File: src/rtl/mc_ctrl_pkg.sv
// Shared types and encodings for the multi-cycle MIPS control unit.
// Holds the state enum, opcode/funct constants, ALU codes and datapath mux selects.
package mc_ctrl_pkg;

  typedef enum logic [3:0] {
    S_IDLE,
    S_FETCH,
    S_DECODE,
    S_EXEC_R,
    S_WB_R,
    S_EXEC_I,
    S_WB_I,
    S_MEM_ADDR,
    S_MEM_RD,
    S_MEM_WR,
    S_MEM_WB,
    S_BRANCH,
    S_JUMP,
    S_JR,
    S_TRAP
  } state_t;

  localparam logic [5:0] OP_RTYPE = 6'h00;
  localparam logic [5:0] OP_J     = 6'h02;
  localparam logic [5:0] OP_JAL   = 6'h03;
  localparam logic [5:0] OP_BEQ   = 6'h04;
  localparam logic [5:0] OP_BNE   = 6'h05;
  localparam logic [5:0] OP_ADDI  = 6'h08;
  localparam logic [5:0] OP_SLTI  = 6'h0A;
  localparam logic [5:0] OP_ANDI  = 6'h0C;
  localparam logic [5:0] OP_ORI   = 6'h0D;
  localparam logic [5:0] OP_XORI  = 6'h0E;
  localparam logic [5:0] OP_LW    = 6'h23;
  localparam logic [5:0] OP_SW    = 6'h2B;

  localparam logic [5:0] FN_SLL = 6'h00;
  localparam logic [5:0] FN_SRL = 6'h02;
  localparam logic [5:0] FN_JR  = 6'h08;
  localparam logic [5:0] FN_ADD = 6'h20;
  localparam logic [5:0] FN_SUB = 6'h22;
  localparam logic [5:0] FN_AND = 6'h24;
  localparam logic [5:0] FN_OR  = 6'h25;
  localparam logic [5:0] FN_XOR = 6'h26;
  localparam logic [5:0] FN_NOR = 6'h27;
  localparam logic [5:0] FN_SLT = 6'h2A;

  localparam logic [3:0] ALU_ADD  = 4'b0000;
  localparam logic [3:0] ALU_SUB  = 4'b0001;
  localparam logic [3:0] ALU_AND  = 4'b0010;
  localparam logic [3:0] ALU_OR   = 4'b0011;
  localparam logic [3:0] ALU_SLT  = 4'b0100;
  localparam logic [3:0] ALU_XOR  = 4'b0101;
  localparam logic [3:0] ALU_NOR  = 4'b0110;
  localparam logic [3:0] ALU_SLL  = 4'b0111;
  localparam logic [3:0] ALU_SRL  = 4'b1000;
  localparam logic [3:0] ALU_SGT  = 4'b1001;
  localparam logic [3:0] ALU_NONE = 4'b1111;

  localparam logic [1:0] PC_ALU    = 2'b00;
  localparam logic [1:0] PC_ALUOUT = 2'b01;
  localparam logic [1:0] PC_JUMP   = 2'b10;
  localparam logic [1:0] PC_RS     = 2'b11;

  localparam logic [1:0] DST_RT = 2'b00;
  localparam logic [1:0] DST_RD = 2'b01;
  localparam logic [1:0] DST_RA = 2'b10;

  localparam logic [1:0] WB_ALUOUT = 2'b00;
  localparam logic [1:0] WB_MDR    = 2'b01;
  localparam logic [1:0] WB_PC     = 2'b10;

  localparam logic [1:0] SRCA_PC    = 2'b00;
  localparam logic [1:0] SRCA_RS    = 2'b01;
  localparam logic [1:0] SRCA_SHAMT = 2'b10;

  localparam logic [1:0] SRCB_RT     = 2'b00;
  localparam logic [1:0] SRCB_FOUR   = 2'b01;
  localparam logic [1:0] SRCB_IMM    = 2'b10;
  localparam logic [1:0] SRCB_IMM_SH = 2'b11;

  function automatic logic is_mem_wait(input state_t s);
    return (s == S_FETCH) || (s == S_MEM_RD) || (s == S_MEM_WR);
  endfunction

endpackage

File: src/rtl/mc_alu_decode.sv
// Combinational opcode/funct -> ALU operation and instruction-valid decode.
// Zero latency; no flow control.
module mc_alu_decode
  import mc_ctrl_pkg::*;
(
  input  logic [5:0] opcode,
  input  logic [5:0] funct,
  output logic [3:0] alu_op,
  output logic       valid
);

  always_comb begin
    alu_op = ALU_NONE;
    valid  = 1'b1;
    case (opcode)
      OP_RTYPE: begin
        case (funct)
          FN_ADD:  alu_op = ALU_ADD;
          FN_SUB:  alu_op = ALU_SUB;
          FN_AND:  alu_op = ALU_AND;
          FN_OR:   alu_op = ALU_OR;
          FN_SLT:  alu_op = ALU_SLT;
          FN_XOR:  alu_op = ALU_XOR;
          FN_NOR:  alu_op = ALU_NOR;
          FN_SLL:  alu_op = ALU_SLL;
          FN_SRL:  alu_op = ALU_SRL;
          FN_JR:   alu_op = ALU_NONE;
          default: valid  = 1'b0;
        endcase
      end
      OP_ADDI, OP_LW, OP_SW: alu_op = ALU_ADD;
      OP_BEQ, OP_BNE:        alu_op = ALU_SUB;
      OP_ANDI:               alu_op = ALU_AND;
      OP_ORI:                alu_op = ALU_OR;
      OP_XORI:               alu_op = ALU_XOR;
      OP_SLTI:               alu_op = ALU_SLT;
      OP_J, OP_JAL:          alu_op = ALU_NONE;
      default:               valid  = 1'b0;
    endcase
  end

endmodule

File: src/rtl/mc_control_fsm.sv
// Multi-cycle MIPS control FSM: sequences fetch/decode/execute/memory/writeback on a shared datapath.
// 3-5 cycles per instruction plus memory waits; stalls on mem_ready, traps after MEM_TIMEOUT cycles.
module mc_control_fsm
  import mc_ctrl_pkg::*;
#(
  parameter int ALUOP_W         = 4,
  parameter int MEM_TIMEOUT     = 16,
  parameter bit TRAP_ON_INVALID = 1'b1
) (
  input  logic               clk,
  input  logic               rst_n,
  input  logic [5:0]         opcode,
  input  logic [5:0]         funct,
  input  logic               zero,
  input  logic               mem_ready,
  output logic               pc_wr_en,
  output logic [1:0]         pc_src,
  output logic               iord,
  output logic               ir_wr_en,
  output logic               mem_rd_en,
  output logic               mem_wr_en,
  output logic               reg_wr_en,
  output logic [1:0]         reg_dst,
  output logic [1:0]         wb_src,
  output logic [1:0]         alu_src_a,
  output logic [1:0]         alu_src_b,
  output logic [ALUOP_W-1:0] alu_op,
  output logic               invalid_inst,
  output logic               bus_error,
  output logic               trapped
);

  localparam int CW = $clog2(MEM_TIMEOUT);
  localparam logic [CW-1:0] WAIT_LAST = CW'(MEM_TIMEOUT - 1);

  state_t        state, next_state;
  logic [5:0]    op_q, fn_q;
  logic [CW-1:0] wait_cnt;
  logic          bus_err_q, inval_q;
  logic [5:0]    dec_opcode, dec_funct;
  logic [3:0]    dec_alu_op, alu_op_c;
  logic          dec_valid;
  logic          mem_wait, timeout;

  // Decode the live IR during S_DECODE, the latched copy afterwards.
  assign dec_opcode = (state == S_DECODE) ? opcode : op_q;
  assign dec_funct  = (state == S_DECODE) ? funct  : fn_q;

  mc_alu_decode u_alu_decode (
    .opcode (dec_opcode),
    .funct  (dec_funct),
    .alu_op (dec_alu_op),
    .valid  (dec_valid)
  );

  assign mem_wait = is_mem_wait(state);
  // A ready arriving on the last allowed cycle still completes the access.
  assign timeout  = mem_wait && !mem_ready && (wait_cnt == WAIT_LAST);

  always_comb begin
    next_state = state;
    pc_wr_en   = 1'b0;
    pc_src     = PC_ALU;
    iord       = 1'b0;
    ir_wr_en   = 1'b0;
    mem_rd_en  = 1'b0;
    mem_wr_en  = 1'b0;
    reg_wr_en  = 1'b0;
    reg_dst    = DST_RT;
    wb_src     = WB_ALUOUT;
    alu_src_a  = SRCA_PC;
    alu_src_b  = SRCB_RT;
    alu_op_c   = ALU_NONE;
    case (state)
      S_IDLE: next_state = S_FETCH;
      S_FETCH: begin
        mem_rd_en = 1'b1;
        alu_src_b = SRCB_FOUR;
        alu_op_c  = ALU_ADD;
        if (mem_ready) begin
          ir_wr_en   = 1'b1;
          pc_wr_en   = 1'b1;
          next_state = S_DECODE;
        end
      end
      S_DECODE: begin
        alu_src_b = SRCB_IMM_SH;
        alu_op_c  = ALU_ADD;
        if (!dec_valid) begin
          next_state = TRAP_ON_INVALID ? S_TRAP : S_FETCH;
        end else begin
          case (opcode)
            OP_RTYPE:                                 next_state = (funct == FN_JR) ? S_JR : S_EXEC_R;
            OP_ADDI, OP_ANDI, OP_ORI, OP_XORI, OP_SLTI: next_state = S_EXEC_I;
            OP_LW, OP_SW:                             next_state = S_MEM_ADDR;
            OP_BEQ, OP_BNE:                           next_state = S_BRANCH;
            OP_J, OP_JAL:                             next_state = S_JUMP;
            default:                                  next_state = S_TRAP;
          endcase
        end
      end
      S_EXEC_R: begin
        alu_src_a  = ((fn_q == FN_SLL) || (fn_q == FN_SRL)) ? SRCA_SHAMT : SRCA_RS;
        alu_op_c   = dec_alu_op;
        next_state = S_WB_R;
      end
      S_WB_R: begin
        reg_wr_en  = 1'b1;
        reg_dst    = DST_RD;
        next_state = S_FETCH;
      end
      S_EXEC_I: begin
        alu_src_a  = SRCA_RS;
        alu_src_b  = SRCB_IMM;
        alu_op_c   = dec_alu_op;
        next_state = S_WB_I;
      end
      S_WB_I: begin
        reg_wr_en  = 1'b1;
        next_state = S_FETCH;
      end
      S_MEM_ADDR: begin
        alu_src_a  = SRCA_RS;
        alu_src_b  = SRCB_IMM;
        alu_op_c   = ALU_ADD;
        next_state = (op_q == OP_LW) ? S_MEM_RD : S_MEM_WR;
      end
      S_MEM_RD: begin
        iord      = 1'b1;
        mem_rd_en = 1'b1;
        if (mem_ready) next_state = S_MEM_WB;
      end
      S_MEM_WR: begin
        iord      = 1'b1;
        mem_wr_en = 1'b1;
        if (mem_ready) next_state = S_FETCH;
      end
      S_MEM_WB: begin
        reg_wr_en  = 1'b1;
        wb_src     = WB_MDR;
        next_state = S_FETCH;
      end
      S_BRANCH: begin
        alu_src_a  = SRCA_RS;
        alu_op_c   = ALU_SUB;
        pc_src     = PC_ALUOUT;
        pc_wr_en   = (op_q == OP_BEQ) ? zero : ~zero;
        next_state = S_FETCH;
      end
      S_JUMP: begin
        pc_src   = PC_JUMP;
        pc_wr_en = 1'b1;
        if (op_q == OP_JAL) begin
          reg_wr_en = 1'b1;
          reg_dst   = DST_RA;
          wb_src    = WB_PC;
        end
        next_state = S_FETCH;
      end
      S_JR: begin
        pc_src     = PC_RS;
        pc_wr_en   = 1'b1;
        next_state = S_FETCH;
      end
      S_TRAP:  next_state = S_TRAP;
      default: next_state = S_IDLE;
    endcase
    if (timeout) next_state = S_TRAP;
  end

  always_ff @(posedge clk or negedge rst_n) begin
    if (!rst_n) begin
      state <= S_IDLE;
    end else begin
      state <= next_state;
    end
  end

  always_ff @(posedge clk or negedge rst_n) begin
    if (!rst_n) begin
      op_q      <= '0;
      fn_q      <= '0;
      wait_cnt  <= '0;
      bus_err_q <= 1'b0;
      inval_q   <= 1'b0;
    end else begin
      if (state == S_DECODE) begin
        op_q <= opcode;
        fn_q <= funct;
      end
      // Leaving or never being in a wait state zeroes the count, so every wait starts at 0.
      if (mem_wait && !mem_ready && !timeout) wait_cnt <= wait_cnt + 1'b1;
      else                                    wait_cnt <= '0;
      if (timeout) bus_err_q <= 1'b1;
      inval_q <= (state == S_DECODE) && !dec_valid;
    end
  end

  assign alu_op       = ALUOP_W'(alu_op_c);
  assign invalid_inst = inval_q;
  assign bus_error    = bus_err_q;
  assign trapped      = (state == S_TRAP);

endmodule
File: config.mk
export PLATFORM = asap7
export DESIGN_NAME = mc_control_fsm
export DESIGN_NICKNAME = d
export VERILOG_FILES = /design/src/rtl/mc_ctrl_pkg.sv /design/src/rtl/mc_alu_decode.sv /design/src/rtl/mc_control_fsm.sv
export SDC_FILE = /design/constraint.sdc
export NUM_CORES = 1
export LEC_CHECK = 0
export BUFFER_PORTS_ARGS = -buffer_cell BUFx2_ASAP7_75t_R
export CORE_UTILIZATION = 40
export CORNER = TC
export CTS_BUF_LIST = BUFx8_ASAP7_75t_R
export DETAILED_ROUTE_END_ITERATION = 16
export HOLD_SLACK_MARGIN = 10.0
export PLACE_DENSITY_LB_ADDON = 0.2
export SLEW_MARGIN = 20
export SYNTH_ARGS = -nofsm -noshare
export SYNTH_HDL_FRONTEND = slang
export SYNTH_HIERARCHICAL = 1
export SYNTH_MINIMUM_KEEP_SIZE = 0
export SYNTH_SLANG_ARGS = --single-unit
File: constraint.sdc
# times in ps, capacitances in fF
create_clock -name clk -period 1162 [get_ports clk]
set_input_delay 174.3 -clock clk [delete_from_list [all_inputs] [get_ports clk]]
set_output_delay 174.3 -clock clk [all_outputs]
set_load 3 [all_outputs]
==> flow_metrics.env, run 1 <==
export IMPL_status="finished, final reports clean"
export IMPL_criticalPathCategory="register to primary output"
export IMPL_clockBufferDepth=2
export IMPL_cap_violations=0
export IMPL_clkTransAtPathRegs_ps=16
export IMPL_tritoncts="done"
export IMPL_busiest_layer="M2"
export IMPL_wl_um=623
export IMPL_cp_max_fo=19
export IMPL_cts_hold_buf=0
export IMPL_worstSkewPairLatency_ps=46
export IMPL_antenna_cells=0
export IMPL_nets=314
export IMPL_die_h_um=10.5
export IMPL_pre_cts_slack_ps=491
export IMPL_yosys_warnings=33
export IMPL_ios=39
export IMPL_grt_use_m2_pct=17.1
export IMPL_critPathMaxStageDelay_ps=106
export IMPL_slew_headroom_pct=54.2
export IMPL_peakVddDrop_v=0.00113
export IMPL_final_common_cell="BUFx2"
export IMPL_drc=0
export IMPL_grt_max_degree=23
export IMPL_htreeDepth=1
export IMPL_syn_inst=246
export IMPL_finalSetupViolCount=0
export IMPL_grt_overflow_total=0
export IMPL_ys_ff_latch=22
export IMPL_seq_area_um2=8.34
export IMPL_die_area_um2=111
export IMPL_portBuffers=38
export IMPL_cp_common_cell="OA21x2"
export IMPL_p_per_area_nw_per_um2=6120
export IMPL_timing_final_crit_share_pct=62.4
export IMPL_vias_per_cell=6.77
export IMPL_gp_congestion=0.521
export IMPL_rsz0062_at_grt="no"
export IMPL_start_util_pct=41.2
export IMPL_max_freq_mhz=1380
export IMPL_post_cts_setup_buffers=0
export IMPL_finalHoldViolCount=0
export IMPL_clkSinkCount=22
export IMPL_start_kind="register"
export IMPL_path_cells="INVx1 > AND2x2 > NAND2x2 > OA21x2 > INVx2 > MAJx2 > OA21x2 > OR3x1 > AO221x1 > AO21x1 > AOI21x1 > NOR2x1 > BUFx2"
export IMPL_critPathCaptureType="primary output"
export IMPL_core_area_um2=71.0
export IMPL_firstDrtPassIters=4
export IMPL_ys_types=35
export IMPL_drv_slew=0
export IMPL_syn_to_final_growth_pct=17.1
export IMPL_crit_family="simple AND/OR/NAND/NOR gates"
export IMPL_num_rows=31
export IMPL_fin_skew_ps=2.92
export IMPL_grt_util_m3_pct=12.6
export IMPL_drt_iter0_drc=77
export IMPL_arrival_ps=551
export IMPL_multi_input_area_um2=18.3
export IMPL_tightest_slew_ps=147
export IMPL_netlist_area_um2=29.2
export IMPL_fillers=434
export IMPL_root_buffer="BUFx8"
export IMPL_slowest_stage="DFFASRHQNx1"
export IMPL_grt_first_pass_wirelength_um=988
export IMPL_crit_buf_inv=3
export IMPL_ant_nets=0
export IMPL_hold_class="register to register"
export IMPL_final_cell_mix="BUFx2 (38), INVx1 (31), AO21x1 (26), DFFASRHQNx1 (22), TIEHIx1 (22)"
export IMPL_syn_avg_cell_area_um2=0.119
export IMPL_synth_sequential_area_ratio_pct=28.5
export IMPL_period_needed_ps=725
export IMPL_drive_gt1_share_pct=32.3
export IMPL_dr_total_vias=2429
export IMPL_tns_ps=0
export IMPL_die_width_um=10.5
export IMPL_grt_pass1_vias=2084
export IMPL_grt_use_m4_pct=2.41
export IMPL_cts_resized=0
export IMPL_wl_per_cell_um=1.74
export IMPL_crit_required_ps=988
export IMPL_numCtsBuffers=3
export IMPL_power_leakage_nw=24.0
export IMPL_layout_setup_ws_ps=437
export IMPL_dp_hpwl_um=490
export IMPL_grt_use_total_pct=6.82
-- path summary, 6_finish.rpt --
kind / start / endpoint / slack, ps / depth (start not counted)
worst max-delay path: state[1] / alu_op[1] / 437 / 13
worst min-delay path: bus_error / bus_error / 55 / 1
worst max register to register: state[1] / state[1] / 615 / 12
worst min register to register: bus_error / bus_error / 55 / 1
max in group asynchronous: rst_n / op_q[1] / 997 / 1
min in group asynchronous: rst_n / wait_cnt[0] / 142 / 1
-- per-stage QoR --
step	total power [mW]	hold slack, ps	instance area (um2)	util (%)	instances
finish	0.209	55.1	34.2	48.2	359
global route	0.218	57.3	34.2	48.2	359
CTS	0.210	55.6	34.2	48.2	359
detailed placement	0.193	56.0	33.6	47.4	355
global placement	0.193	55.6	33.6	47.4	355
floorplan	0.175	53.7	30.2	-	267
-- kinds of logic after synthesis --
family	after synthesis	synth area share, %
adder cells (fa/ha/maj)	2	0.898
flip-flops	22	28.5
AND/OR/NAND/NOR	97	30.6
other	1	0.150
buffers and inverters	45	8.78
AO/OA/AOI/OAI	75	28.8
XOR/XNOR	4	2.19
-- report_power, final --
group | total (mW) | internal [mW] | switching (mW)
clock network | 0.0165 | 0.00916 | 0.00735
logic | 0.144 | 0.0676 | 0.0766
registers | 0.0486 | 0.0338 | 0.0148
total | 0.209 | 0.111 | 0.0988
-- Yosys cell counts --
master       count  area, um2
BUFx2            7      0.510
OR5x1            2      0.233
INVx1           31       1.36
OR2x2            7      0.612
AO221x1          7       1.02
OR3x1           13       1.14
AO31x2           1      0.233
MAJx2            2      0.262
NOR2x1          12       1.05
AND4x2           1      0.117
AOI21x1          6      0.700
DFFASRHQNx1     22       8.34
AO21x1          26       2.27
AND3x1          17       1.49
XNOR2x2          2      0.321
AOI211x1         2      0.350
AO22x2           1      0.146
AO22x1           3      0.394
NAND2x2          2      0.292
OA211x2          7      0.816
AND5x1           3      0.350
TIEHIx1          1     0.0437
INVx2            2      0.117
AND2x2          13       1.14
NAND2x1         15       1.31
BUFx6f           2      0.292
OR4x1            9      0.919
XOR2x2           2      0.321
BUFx4f           1      0.117
AO32x1           4      0.467
OAI21x1          4      0.467
AND4x1           3      0.306
BUFx3            2      0.175
OA21x2          13       1.33
OA221x2          1      0.233
-- layer usage --
layer,share of wire (%),vias to the layer above,wire [um]
M3,45,157,278
M4,12,12,72
M1,-,957,-
M6,0,0,0
M2,43,1303,265
M7,0,-,0
M5,1.1,0,7
-- state kept, by name, summed over array words and instances, names as in the netlist --
| register | cells |
|---|---|
| fn_q | 6 |
| op_q | 6 |
| state | 4 |
| wait_cnt | 4 |
| bus_error | 1 |
| invalid_inst | 1 |
-- layout make-up --
| cell class | instances | share of cell area, % |
|---|---|---|
| multi-input cells | 178 | 53.4 |
| flip-flops and latches | 22 | 24.4 |
| repair buffers | 38 | 8.09 |
| well taps | 62 | 5.28 |
| inverters | 33 | 4.30 |
| tie cells | 22 | 2.81 |
| clock buffers | 3 | 1.53 |
| clock inverters | 1 | 0.213 |
Note: power is estimated with default switching activity, not from simulation.
==> run 2: changes to the inputs <==
==> constraint.sdc (replaced) <==
# times in ps, capacitances in fF
create_clock -name clk -period 710 [get_ports clk]
set_input_delay 106.5 -clock clk [delete_from_list [all_inputs] [get_ports clk]]
set_output_delay 106.5 -clock clk [all_outputs]
set_load 3 [all_outputs]
==> run 2 against run 1 <==
  * Clock power is 88% higher
  * Critical path depth stayed put
  * Die area stayed put
  * Sequential power is 40% higher
  * Wire length is 0.32% lower
  * Critical endpoint unchanged
  * Largest cell class unchanged
==> flow_metrics.env, run 2 (synthesized netlist as in run 1, its figures left out) <==
export IMPL_cts_resized=0
export IMPL_vias_per_cell=6.71
export IMPL_cts_hold_buf=0
export IMPL_htreeDepth=1
export IMPL_criticalPathCategory="register to primary output"
export IMPL_layout_setup_ws_ps=77.0
export IMPL_hold_ws_ps=55.5
export IMPL_dpl_cell_area_um2=33.9
export IMPL_firstDrtPassIters=4
export IMPL_start_kind="register"
export IMPL_wl_um=621
export IMPL_drive_gt1_share_pct=33.0
export IMPL_power_leakage_nw=24.5
export IMPL_grt_max_degree=23
export IMPL_intPower_mw=0.187
export IMPL_slew_headroom_pct=65.9
export IMPL_die_width_um=10.5
export IMPL_drt_iter0_drc=87
export IMPL_tns_ps=0
export IMPL_worstSkewPairLatency_ps=45
export IMPL_critPathMaxStageDelay_ps=102
export IMPL_pre_cts_slack_ps=130
export IMPL_largest_registers="fn_q x6, op_q x6"
export IMPL_place_inst=358
export IMPL_grt_util_m3_pct=12.7
export IMPL_grt_pass1_vias=2217
export IMPL_num_rows=31
export IMPL_multi_input_area_um2=18.3
export IMPL_arrival_ps=526
export IMPL_clkPwrFrac_pct=8.8
export IMPL_critPathCaptureType="primary output"
export IMPL_clockBufferDepth=2
export IMPL_seq_power_share_pct=19.4
export IMPL_hold_class="register to register"
export IMPL_start_util_pct=41.2
export IMPL_grt_overflow_total=0
export IMPL_drc=0
export IMPL_crit_required_ps=604
export IMPL_total_power_mw=0.351
export IMPL_stdcell_area_um2=34.6
export IMPL_finalCoreUtilization_pct=48.8
export IMPL_portBuffers=38
export IMPL_timing_final_crit_share_pct=89.2
export IMPL_peakVddDrop_v=0.00230
export IMPL_grt_use_m2_pct=17.1
export IMPL_busiest_layer="M2"
export IMPL_fillers=405
export IMPL_grt_use_m4_pct=2.37
export IMPL_final_cell_mix="BUFx2 (38), INVx1 (31), AO21x1 (26), DFFASRHQNx1 (22), TIEHIx1 (22)"
export IMPL_grt_use_total_pct=6.84
export IMPL_finalSetupViolCount=0
export IMPL_core_area_um2=71.0
export IMPL_p_per_area_nw_per_um2=10100
export IMPL_cp_max_fo=13
export IMPL_nets=317
export IMPL_antenna_cells=0
export IMPL_rsz0062_at_grt="no"
export IMPL_dp_hpwl_um=494
export IMPL_ant_nets=0
export IMPL_syn_to_final_growth_pct=18.4
export IMPL_fin_skew_ps=2.02
export IMPL_finalHoldViolCount=0
export IMPL_die_h_um=10.5
export IMPL_clkTransAtPathRegs_ps=17
export IMPL_cap_violations=0
export IMPL_max_freq_mhz=1580
export IMPL_pwr_share_comb_pct=71.8
export IMPL_period_needed_ps=633
export IMPL_status="finished, final reports clean"
export IMPL_slowest_stage="DFFASRHQNx1"
export IMPL_path_cells="AND2x2 > AND3x1 > OR2x2 > OA21x2 > NAND2x1 > OR3x1 > AND3x1 > OR2x2 > AO221x1 > AO21x1 > AOI21x1 > NOR2x1 > BUFx2"
export IMPL_dr_total_vias=2430
export IMPL_clkSinkCount=22
export IMPL_final_common_cell="BUFx2"
export IMPL_tritoncts="done"
export IMPL_fin_cells=362
export IMPL_gp_congestion=0.548
export IMPL_seq_area_um2=8.34
export IMPL_power_switching_mw=0.163
export IMPL_grt_first_pass_wirelength_um=1020
export IMPL_wl_per_cell_um=1.72
export IMPL_tightest_slew_ps=109
export IMPL_die_area_um2=111
export IMPL_post_cts_setup_buffers=0
export IMPL_root_buffer="BUFx8"
export IMPL_numCtsBuffers=3
export IMPL_switching_share_pct=46.6
export IMPL_ios=39
export IMPL_drv_slew=0
run 2: cell count changes in the layout (fill, tap and decap cells not counted), sizes merged:
cell	before	now
BUF	41	45
INV	34	33
run 2: layer usage:
metal | vias to the layer above | wire length, um
M4 | 9 | 79
M6 | 0 | 0
M3 | 158 | 277
M2 | 1300 | 255
M1 | 963 | -
M5 | 0 | 8
M7 | - | 0
run 2: worst paths after layout:
path                            startpoint     endpoint  slack [ps]  cells after the start
min in group asynchronous            rst_n  wait_cnt[1]          72                      1
worst max register to register    state[3]     state[1]         186                     12
worst min register to register   bus_error    bus_error          55                      1
max in group asynchronous            rst_n      op_q[3]         615                      1
worst max-delay path              state[3]    alu_op[1]          77                     13
worst min-delay path             bus_error    bus_error          55                      1
run 2: worst max-delay path: cells and delay by family, from the launching register on:
family                 cells  cell delay (ps)
buffers and inverters      1               26
and+or+nand+nor            8              249
DFF                        1              102
AOI/OAI and AO/OA          4              100
run 2: area by class of cell:
cell class / count / share of cell area, %
Clock buffer: 4 / 2.02
Inverter: 33 / 4.26
Multi-Input combinational cell: 178 / 52.8
Sequential cell: 22 / 24.1
Tap cell: 62 / 5.23
Tie cell: 22 / 2.78
Timing Repair Buffer: 41 / 8.77
run 2: power by group through the flow:
stage	Sequential [mW]	Clock, mW	Combinational [mW]
3_5_place_dp	0.0685	0	0.251
2_1_floorplan	0.0675	0	0.219
6_report	0.0679	0.0310	0.252
3_3_place_gp	0.0687	0	0.251
5_1_grt	0.0688	0.0321	0.264
4_1_cts	0.0678	0.0309	0.252
==> run 3: changes to the inputs <==
--- a/config.mk
+++ b/config.mk
@@ -6,9 +6,10 @@
 export NUM_CORES = 1
 export LEC_CHECK = 0
 export BUFFER_PORTS_ARGS = -buffer_cell BUFx2_ASAP7_75t_R
+export CORE_MARGIN = 1
 export CORE_UTILIZATION = 40
 export CORNER = TC
-export CTS_BUF_LIST = BUFx8_ASAP7_75t_R
+export CTS_BUF_LIST = BUFx4_ASAP7_75t_R BUFx8_ASAP7_75t_R
 export DETAILED_ROUTE_END_ITERATION = 16
 export HOLD_SLACK_MARGIN = 10.0
 export PLACE_DENSITY_LB_ADDON = 0.2
==> run 3 against run 2 <==
  * Power decreased by 2.1%
  * Via count down 0.82%
  * Hold slack worse by 0.33 ps
  * Critical path depth stayed put
  * Utilization shrank 0.31 points
  * Clock-buffer cell count unchanged
  * Largest cell class unchanged
==> flow_metrics.env, run 3 (synthesized netlist as in run 1, its figures left out) <==
export IMPL_antenna_cells=0
export IMPL_drive_gt1_share_pct=33.0
export IMPL_fin_skew_ps=2.78
export IMPL_power_leakage_nw=24.1
export IMPL_status="finished, final reports clean"
export IMPL_cts_hold_buf=0
export IMPL_final_common_cell="BUFx2"
export IMPL_crit_required_ps=604
export IMPL_place_inst=358
export IMPL_nets=317
export IMPL_criticalPathCategory="register to primary output"
export IMPL_die_h_um=10.5
export IMPL_grt_first_pass_wirelength_um=1010
export IMPL_grt_pass1_vias=2222
export IMPL_clockBufferDepth=2
export IMPL_cts_resized=0
export IMPL_critPathMaxStageDelay_ps=104
export IMPL_timing_final_crit_share_pct=90.3
export IMPL_critPathCaptureType="primary output"
export IMPL_finalHoldViolCount=0
export IMPL_crit_family="simple AND/OR/NAND/NOR gates"
export IMPL_syn_to_final_growth_pct=17.6
export IMPL_firstDrtPassIters=4
export IMPL_root_buffer="BUFx4"
export IMPL_rsz0062_at_grt="no"
export IMPL_worstSkewPairLatency_ps=53
export IMPL_clkTransAtPathRegs_ps=24
export IMPL_routed_top_layer="M5"
export IMPL_wl_m4_um=75
export IMPL_finalSetupViolCount=0
export IMPL_slew_headroom_pct=66.1
export IMPL_cp_max_fo=13
export IMPL_vias_per_cell=6.66
export IMPL_num_rows=31
export IMPL_tns_ps=0
export IMPL_path_cells="AND2x2 > AND3x1 > OR2x2 > OA21x2 > NAND2x1 > OR3x1 > AND3x1 > OR2x2 > AO221x1 > AO21x1 > AOI21x1 > NOR2x1 > BUFx2"
export IMPL_p_per_area_nw_per_um2=9980
export IMPL_wl_per_cell_um=1.72
export IMPL_drv_slew=0
export IMPL_ant_nets=0
export IMPL_dp_hpwl_um=494
export IMPL_crit_buf_inv=1
export IMPL_wl_um=621
export IMPL_finalCoreUtilization_pct=48.4
export IMPL_peakVddDrop_v=0.00197
export IMPL_die_area_um2=111
export IMPL_grt_overflow_total=0
export IMPL_hold_class="register to register"
export IMPL_start_kind="register"
export IMPL_fin_cells=362
export IMPL_arrival_ps=535
export IMPL_portBuffers=38
export IMPL_drc=0
export IMPL_post_cts_setup_buffers=0
export IMPL_clkSinkCount=22
export IMPL_period_needed_ps=641
export IMPL_grt_use_total_pct=6.84
export IMPL_dr_total_vias=2410
export IMPL_die_width_um=10.5
export IMPL_tightest_slew_ps=108
export IMPL_ios=39
export IMPL_tritoncts="done"
export IMPL_gp_congestion=0.548
export IMPL_numCtsBuffers=3
export IMPL_fillers=407
export IMPL_grt_max_degree=23
export IMPL_drt_iter0_drc=80
export IMPL_dr_wl_m3_um=278
export IMPL_wl_m2_um=258
export IMPL_largest_registers="fn_q x6, op_q x6"
export IMPL_core_area_um2=71.0
export IMPL_htreeDepth=1
export IMPL_final_cell_mix="BUFx2 (38), INVx1 (31), AO21x1 (26), DFFASRHQNx1 (22), TIEHIx1 (22)"
export IMPL_slowest_stage="DFFASRHQNx1"
export IMPL_max_freq_mhz=1560
export IMPL_cap_violations=0
export IMPL_start_util_pct=41.2
## run 3: power by group
group	total, mW	switching (mW)	internal, mW	leakage, nW
Clock	0.0238	0.0115	0.0124	0.597
Sequential	0.0677	0.0127	0.0550	3.79
Combinational	0.252	0.139	0.113	19.7
Total	0.343	0.163	0.180	24.1
## run 3: worst paths after layout
kind	start	to	slack, ps	cells after the start
worst max-delay path	state[3]	alu_op[1]	69	13
worst min-delay path	bus_error	bus_error	55	1
worst max register to register	state[3]	state[1]	187	12
worst min register to register	bus_error	bus_error	55	1
max in group asynchronous	rst_n	op_q[0]	624	1
min in group asynchronous	rst_n	wait_cnt[1]	63	1
## run 3: area by class of cell
type,instances,area [um2],area share (%)
Multi-Input combinational cell,178,18.3,53.2
Sequential cell,22,8.34,24.3
Timing Repair Buffer,41,3.03,8.82
Tap cell,62,1.81,5.26
Inverter,33,1.47,4.28
Tie cell,22,0.962,2.80
Clock buffer,4,0.481,1.40
## run 3: worst register-to-register path: cells and delay by family (launching register included)
family | cells | stage delay, ps
flip-flops | 1 | 104
buffers and inverters | 1 | 25
AND/OR/NAND/NOR | 7 | 251
AO/OA/AOI/OAI | 4 | 140
## run 3: stage by stage
stage               area [um2]  worst slack, ps  power (mW)  hold slack [ps]
floorplan                 30.2              185       0.287             53.7
global placement          33.9              136       0.320             55.6
detailed placement        33.9              130       0.320             56.1
CTS                       34.4             69.5       0.343             55.4
global route              34.4             53.5       0.357             58.1
finish                    34.4             69.0       0.343             55.1
## run 3: metal layers
layer	track usage, %	up-vias
M1	-	963
M2	17.0	1287
M3	12.8	148
M4	2.26	12
M5	1.18	0
M6	0	0
M7	0	-
